===== src/rtl/dsm_dac_mo.sv =====
// dsm_dac_mo: 1st/2nd-order delta-sigma bitstream DAC with a one-entry sample buffer.
// Define DSM_DITHER_EN to add a 16-bit LFSR dither bit to the first integrator input.
module dsm_dac_mo #(
  parameter int BW       = 16,
  parameter int OSR_LOG2 = 6
) (
  input  logic                 clk_i,
  input  logic                 rst_i,
  input  logic                 en_i,
  input  logic                 mode_i,
  input  logic signed [BW-1:0] din_i,
  input  logic                 din_valid_i,
  output logic                 din_ready_o,
  output logic                 dac_o,
  output logic                 underrun_o,
  output logic                 ovf_o
);

  localparam int AW = BW + 4;
  localparam int EW = BW + 6;
  localparam logic [OSR_LOG2-1:0] CNT_MAX = '1;
  localparam logic [OSR_LOG2-1:0] CNT_ONE = {{(OSR_LOG2-1){1'b0}}, 1'b1};
  localparam logic signed [EW-1:0] SAT_MAX = {{(EW-BW-3){1'b0}}, {(BW+3){1'b1}}};
  localparam logic signed [EW-1:0] SAT_MIN = {{(EW-BW-3){1'b1}}, {(BW+2){1'b0}}, 1'b1};
  localparam logic signed [EW-1:0] FB_POS  = {{(EW-BW){1'b0}}, 1'b1, {(BW-1){1'b0}}};
  localparam logic signed [EW-1:0] FB_NEG  = {{(EW-BW+1){1'b1}}, {(BW-1){1'b0}}};

  function automatic logic signed [EW-1:0] ext(input logic signed [AW-1:0] a);
    ext = {{(EW-AW){a[AW-1]}}, a};
  endfunction

  function automatic logic signed [AW-1:0] sat(input logic signed [EW-1:0] v);
    if (v > SAT_MAX)      sat = SAT_MAX[AW-1:0];
    else if (v < SAT_MIN) sat = SAT_MIN[AW-1:0];
    else                  sat = v[AW-1:0];
  endfunction

  function automatic logic clamps(input logic signed [EW-1:0] v);
    clamps = (v > SAT_MAX) || (v < SAT_MIN);
  endfunction

  logic [OSR_LOG2-1:0] cnt_q, cnt_d;
  logic signed [BW-1:0] pend_q, pend_d, act_q, act_d;
  logic                 pend_full_q, pend_full_d;
  logic                 mode_q, mode_d;
  logic signed [AW-1:0] i1_q, i1_d, i2_q, i2_d;
  logic                 dac_q, dac_d, und_q, und_d, ovf_q, ovf_d;

  logic                 accept, wrap;
  logic signed [EW-1:0] fb, dith, x_ext, sum1, sum2;
  logic signed [AW-1:0] i1_new, i2_new;

`ifdef DSM_DITHER_EN
  logic [15:0] lfsr_q, lfsr_d;

  always_comb begin
    lfsr_d = lfsr_q;
    if (en_i) lfsr_d = {lfsr_q[0] ^ lfsr_q[2] ^ lfsr_q[3] ^ lfsr_q[5], lfsr_q[15:1]};
    dith = {{(EW-1){1'b0}}, lfsr_q[0]};
  end

  always_ff @(posedge clk_i) begin
    if (rst_i) lfsr_q <= 16'hACE1;
    else       lfsr_q <= lfsr_d;
  end
`else
  assign dith = '0;
`endif

  // Integrator arithmetic is carried at EW bits so the raw sums never wrap before clamping.
  always_comb begin
    accept = din_valid_i & ~pend_full_q;
    wrap   = en_i & (cnt_q == CNT_MAX);
    fb     = dac_q ? FB_POS : FB_NEG;
    x_ext  = {{(EW-BW){act_q[BW-1]}}, act_q} + dith;
    sum1   = ext(i1_q) + x_ext - fb;
    i1_new = sat(sum1);
    sum2   = ext(i2_q) + ext(i1_new) - fb;
    i2_new = sat(sum2);

    cnt_d       = cnt_q;
    pend_d      = pend_q;
    pend_full_d = pend_full_q;
    act_d       = act_q;
    mode_d      = mode_q;
    i1_d        = i1_q;
    i2_d        = i2_q;
    dac_d       = dac_q;
    und_d       = 1'b0;
    ovf_d       = ovf_q;

    if (!en_i) begin
      cnt_d = '0;
      i1_d  = '0;
      i2_d  = '0;
      dac_d = ~dac_q;
    end else begin
      cnt_d = cnt_q + CNT_ONE;
      if (wrap && (mode_i != mode_q)) begin
        i1_d  = '0;
        i2_d  = '0;
        dac_d = 1'b1;
      end else if (!mode_q) begin
        i1_d  = i1_new;
        dac_d = ~i1_new[AW-1];
        ovf_d = ovf_q | clamps(sum1);
      end else begin
        i1_d  = i1_new;
        i2_d  = i2_new;
        dac_d = ~i2_new[AW-1];
        ovf_d = ovf_q | clamps(sum1) | clamps(sum2);
      end
    end

    // Period boundary: buffered sample first, then a same-cycle bypass, else underrun.
    if (wrap) begin
      mode_d = mode_i;
      if (pend_full_q) begin
        act_d       = pend_q;
        pend_full_d = 1'b0;
      end else if (accept) begin
        act_d = din_i;
      end else begin
        und_d = 1'b1;
      end
    end else if (accept) begin
      pend_d      = din_i;
      pend_full_d = 1'b1;
    end
  end

  always_ff @(posedge clk_i) begin
    if (rst_i) begin
      cnt_q       <= '0;
      pend_full_q <= 1'b0;
      act_q       <= '0;
      mode_q      <= 1'b0;
      i1_q        <= '0;
      i2_q        <= '0;
      dac_q       <= 1'b0;
      und_q       <= 1'b0;
      ovf_q       <= 1'b0;
    end else begin
      cnt_q       <= cnt_d;
      pend_full_q <= pend_full_d;
      act_q       <= act_d;
      mode_q      <= mode_d;
      i1_q        <= i1_d;
      i2_q        <= i2_d;
      dac_q       <= dac_d;
      und_q       <= und_d;
      ovf_q       <= ovf_d;
    end
  end

  always_ff @(posedge clk_i) begin
    pend_q <= pend_d;
  end

  assign din_ready_o = ~pend_full_q;
  assign dac_o       = dac_q;
  assign underrun_o  = und_q;
  assign ovf_o       = ovf_q;

endmodule


===== config.mk =====
export PLATFORM = ihp-sg13g2
export DESIGN_NAME = dsm_dac_mo
export DESIGN_NICKNAME = d
export VERILOG_FILES = /design/src/rtl/dsm_dac_mo.sv
export SDC_FILE = /design/constraint.sdc
export NUM_CORES = 1
export LEC_CHECK = 0
export BUFFER_PORTS_ARGS = -buffer_cell sg13g2_buf_4
export CAP_MARGIN = 15
export CELL_PAD_IN_SITES_DETAIL_PLACEMENT = 0
export CELL_PAD_IN_SITES_GLOBAL_PLACEMENT = 1
export CORE_MARGIN = 20
export CORE_UTILIZATION = 45
export CTS_CLUSTER_SIZE = 7
export DETAILED_ROUTE_END_ITERATION = 8
export PLACE_DENSITY_LB_ADDON = 0.1
export SLEW_MARGIN = 25
export SYNTH_ARGS = -nofsm -noshare
export SYNTH_HDL_FRONTEND = slang
export SYNTH_SLANG_ARGS = --single-unit

===== constraint.sdc =====
create_clock -name clk_i -period 4.4 [get_ports clk_i]
set_input_delay 0.88 -clock clk_i [delete_from_list [all_inputs] [get_ports clk_i]]
set_output_delay 0.88 -clock clk_i [all_outputs]
set_load 0.02 [all_outputs]

Word-level counts from Yosys, hierarchy flattened. Cells that the tools add are included. W data, S select, Z words.

Add/sub/neg operators: 5. Magnitude comparators: 4. Eq/ne operators: 2. Muxes and demuxes: 12. Bitwise gates (word level): 11. Reductions and logical operators: 11.

Operators by type and width (count): $mux W20 (4); $gt A22 B20 Y1 const B (2); $lt A22 B20 Y1 const B (2); $sub A21 B22 Y22 (2); $mux W16 (2); $mux W22 (1); $add A20 B16 Y21 (1); $add A20 B20 Y21 (1); $not A1 Y1 (7); $add A6 B1 Y6 const B (1); $eq A6 B6 Y1 const B (1); $reduce_and A2 Y1 (3); $reduce_or A3 Y1 (2); $mux W1 (5); $reduce_or A2 Y1 (2); $and A1 B1 Y1 (2); $logic_or A1 B1 Y1 (2); $or A1 B1 Y1 (2); $reduce_bool A2 Y1 (1); $logic_and A1 B1 Y1 (1); $ne A1 B1 Y1 (1).

Register bits: 83. Input port bits: 21. Logic and storage cells: 55.

Depth between registers and ports, before layout.
Depth after elaboration: 14. Gate-level depth with buffers: 31.

Worst setup path after synthesis. No wires, ideal clock.

Path kind: reg2reg. Start point: reg act_q[14]. End point: reg i2_q[14]. Arrival: 3.543 ns. Data required time: 4.262 ns. Slack: 0.719 ns. Stages on the path, launching flop included: 28. Path buffers: 6. Clock period less this slack: 3.681 ns. Path through: dfrbpq_1 -> buf_2 -> xor2_1 -> mux2_1 -> a221oi_1 -> o21ai_1 -> a221oi_1 -> buf_2 -> a21oi_1 -> o21ai_1 -> buf_4 -> nor2_1 -> a21oi_2 -> buf_1 -> mux2_1 -> o21ai_1 -> mux2_1 -> nand4_1 -> or4_1 -> or4_1 -> nor4_1 -> and3_1 -> a21oi_1 -> nor3_1 -> or4_1 -> buf_4 -> buf_8 -> a221oi_1.

Longest elaborated chain between the ends: 10. Elaborated cells between the ends (all ways): 12. Those cells by class: add/sub (4); order compare (4); mux (4).

RTL lines: start, declared (RTL line 43) `logic signed [BW-1:0] pend_q, pend_d, act_q, act_d;`; start signal, assigned (RTL line 146) `act_q <= act_d;`; $add A20 B16 Y21 (*) (RTL line 76) `sum1 = ext(i1_q) + x_ext - fb;`; $sub A21 B22 Y22 (*) (RTL line 76); $lt A22 B20 Y1 (RTL line 34) `else if (v < SAT_MIN) sat = SAT_MIN[AW-1:0];`; $mux W20 (RTL line 34); $mux W20 (*) (RTL line 33) `if (v > SAT_MAX) sat = SAT_MAX[AW-1:0];`; $add A20 B20 Y21 (*) (RTL line 78) `sum2 = ext(i2_q) + ext(i1_new) - fb;`; $sub A21 B22 Y22 (*) (RTL line 78); $lt A22 B20 Y1 (RTL line 34); $mux W20 (RTL line 34); $mux W20 (*) (RTL line 33); end signal, assigned (RTL line 149) `i2_q <= i2_d;`; end, declared (RTL line 46) `logic signed [AW-1:0] i1_q, i1_d, i2_q, i2_d;`.

Every way passes the cells marked *; elsewhere a longest branch is shown, timed or not. A chain may end at the register's enable or synchronous reset.

Final worst setup path.
Start point: reg act_q[13]. End point: reg i2_q[2].

Same word-level chain as after synthesis.

==> impl_results.md <==
- Cell count after synthesis: 1,296
- Switching portion of total power: 23.2%
- Seq pwr share: 45.4%
- Global Route Metal2 Usage: around 25%
- Post-synthesis register bit count: 83
- Buf+Inv Stages, Crit Path: 24
- Worst hold path class: flop to flop
- H-tree level count: 4
- Die Area: 52,500 sq um
- Post-route core utilization: 53.5%
- Worst path max stage delay: between 0.2 and 0.25 ns
- Synth-to-Final Area Change: 16.1%
- Leak: between 1000 and 1500 nW
- Top Ports: 25
- Tap cells: 0
- Clock Latency Late Sink: roughly 0.30 ns
- Violations in the final reports: max-fanout violations
- Hold endpoint: cnt_q[0]
- Ys Warns: 1
- Register area share after synthesis: 25.3%
- Relative slew slack: just under 80%
- Routed length per placed instance: 25.9 um
- R2R Path End: i2_q[2]
- CP startpoint kind: flop
- Total chip power: around 2.3 mW
- Placed Cells: 1,447
- Fill count: 2,144
- Status: finished, violations left
- Max FO, Critical Path: 8
- Routed via count: 9,874
- Fin. max-slew vios: 0
- Final WL: 40,000 um
- Max-cap violations: 0
- Mean Syn Cell Area: 12.4 sq um
- Clock slew at reported path FFs: 0.03 ns
- Core area: 34,900 sq um
- Total Negative Setup Slacks: 0 ns
- Layout cell share with drive strength beyond 1: 7.06%
- Most frequent cells in the layout: buf_1 (188), nor2_1 (129), o21ai_1 (120), nand2_1 (119), a21oi_1 (105)
- Post-synthesis cell type count: 34
- Hold Path Stages: 1
- # setup viols final: 0
- Delay-heaviest family, CP: buffers and inverters
- Metal3 usage in global routing: 15.8%
- Core Rows: slightly below 50
- Initial antenna violation count: 0
- Placement Setup Slack: around 0.029 ns
- Critical path arrival: 4.40 ns
- First-pass GRT wire length: 61,700 um
- Routed Metal2 length: 20,800 um
- R2r startpoint: act_q[13]
- Worst setup path start: act_q[13]
- Fin nets: 1,553
- Die height: 229 um
- CTS tree: built
- CTS Buffer Depth: 2
- Psw: 0.544 mW
- Setup repair after global routing missed its margin: yes
- Worst R2R Setup Slack: 0.17 ns
- Cell-internal power: 1.80 mW
- Initial DRC Count: 545
- Cts hold-fix bufs: 0
- Post-synth top flop: dfrbpq_1
- Final Hold Viols: 0
- Crit path capture type: flop
- GPL Wtd Cong: 0.477
- Peak Freq: 237 MHz
- Number of diodes: 0
- Pwr Density: 126 nW/um^2
- GR peak layer: Metal2
- Final worst slack: 0.174 ns
- Initial Util: 46.1%
- DR WL Metal3: 17,100 um
- GRT Total Usage: 10.1%
- Worst path slowest cell: nand2b_1
- Worst-margin pin slew: about 0.54 ns
- Number of global-route vias before repair: ~9,500
- DR pass1 iterations: 5
- Pin count of the biggest net entering global routing: 17
- Clock network power share: between 30% and 40%
- Metal4 usage: 0.311%
- Routed wl Metal4: a little over 2000 um
- I/O Buffers: 24
- Detail Route Antenna Nets: 0
- Die width: 229 um
- Syn Std Cell Area: 16,100 sq um
- Hpwl dp: 31,700 um
- DR vias/cell: approximately 6.4
- Critical path class: flop to flop
- Min cycle time layout: around 4.2 ns
- Worst Hold Launch: cnt_q[0]
- TritonCTS Sinks: 83
- Period utilisation layout: 96.0%
- Residual DRC: 0
- Max-fanout violation count: 1
- Cell with the most instances on the worst path: buf_1
- Most common cell after layout, fill and taps aside: buf_1
- Worst ir drop on vdd: 10.3 mV
- Logic pwr share: 19.2%
- R2R depth: 39
- Grt total ovfl: 0
- Worst path required time: 4.57 ns
- Clock root cell: buf_8
- Finished Layout Cells: 1,543
- Num CTS Buffers: 17
- Clock Skews: ~0.012 ns
- Storage cell area: 4070 sq um
- Area of the multi-input gates: 10,800 sq um
-- cell families after synthesis --
family / after synthesis / share of synthesized area (%)
compound gates: 341 / 22.1
xor+xnor: 83 / 7.49
buf+inv: 155 / 7.88
flops: 83 / 25.3
mux: 35 / 3.95
other cells: 1 / 0.0451
simple gates: 598 / 33.3
-- worst max-delay path by stage --
stage,endpoint,slack [ns],cells after the start
final,i2_q[2],0.17,39
after CTS,i2_q[11],0.03,27
after global routing,i2_q[15],-0.08,40
after floorplan,i2_q[14],0.72,27
after detailed placement,i2_q[11],0.03,26
after global placement,i2_q[11],0.03,26
-- flip-flops by register name, indices dropped and copies added, names as in the netlist --
register	flops
underrun_o	1
pend_full_q	1
pend_q	16
i2_q	20
ovf_o	1
act_q	16
cnt_q	6
dac_o	1
mode_q	1
i1_q	20
-- cell type report --
class	instances	area share, %
Clock buffer	17	4.01
Clock inverter	13	0.379
Inverter	36	1.05
Multi-Input combinational cell	1057	57.8
Sequential cell	83	21.8
Tie cell	83	3.22
Timing Repair Buffer	254	11.7
-- per-stage QoR --
stage          instance area [sq um]  hold slack, ns
2_1_floorplan                  16700           0.270
3_3_place_gp                   17200           0.287
3_5_place_dp                   17200           0.294
4_1_cts                        18100           0.303
5_1_grt                        18700           0.314
6_report                       18700           0.294
-- synthesized netlist by cell type (all sizes together), types with 15 or more instances --
| cell type | instances | share of area (%) |
|---|---|---|
| o21ai | 120 | 6.8 |
| a21o | 41 | 3.2 |
| buf | 119 | 6.7 |
| nor2b | 16 | 0.90 |
| xnor2 | 57 | 5.1 |
| nand3 | 60 | 3.4 |
| nand2 | 119 | 5.4 |
| and2 | 56 | 3.2 |
| nor3 | 43 | 2.5 |
| xor2 | 26 | 2.3 |
| inv | 36 | 1.2 |
| or3 | 15 | 1.2 |
| a22oi | 28 | 1.9 |
| dfrbpq | 83 | 25 |
| nand4 | 23 | 1.6 |
| nand2b | 35 | 2.0 |
| nor4 | 18 | 1.5 |
| a221oi | 43 | 3.9 |
| a21oi | 109 | 6.3 |
| mux2 | 35 | 3.9 |
| or2 | 34 | 1.9 |
| nor2 | 134 | 6.1 |
-- timing repair --
item,4_1_cts,5_1_grt
gates resized for setup,0,29
pin swaps,2,44
endpoints found under the setup margin,19,20
setup buffers,4,62
hold endpoints to repair,0,0
-- power groups by stage --
stage	Clock, mW	Sequential [mW]	Combinational (mW)
after global placement	0	1.07	0.404
after global routing	0.876	1.07	0.493
after floorplan	0	1.07	0.290
after detailed placement	0	1.08	0.403
final	0.831	1.07	0.450
after CTS	0.844	1.07	0.406
-- routing by layer --
layer | share of wire, % | up-vias
Metal1 | - | 5008
Metal2 | 52 | 4572
Metal4 | 5.1 | 0
Metal5 | 0 | -
Metal3 | 43 | 294
Power figures use the tool's default switching activity.
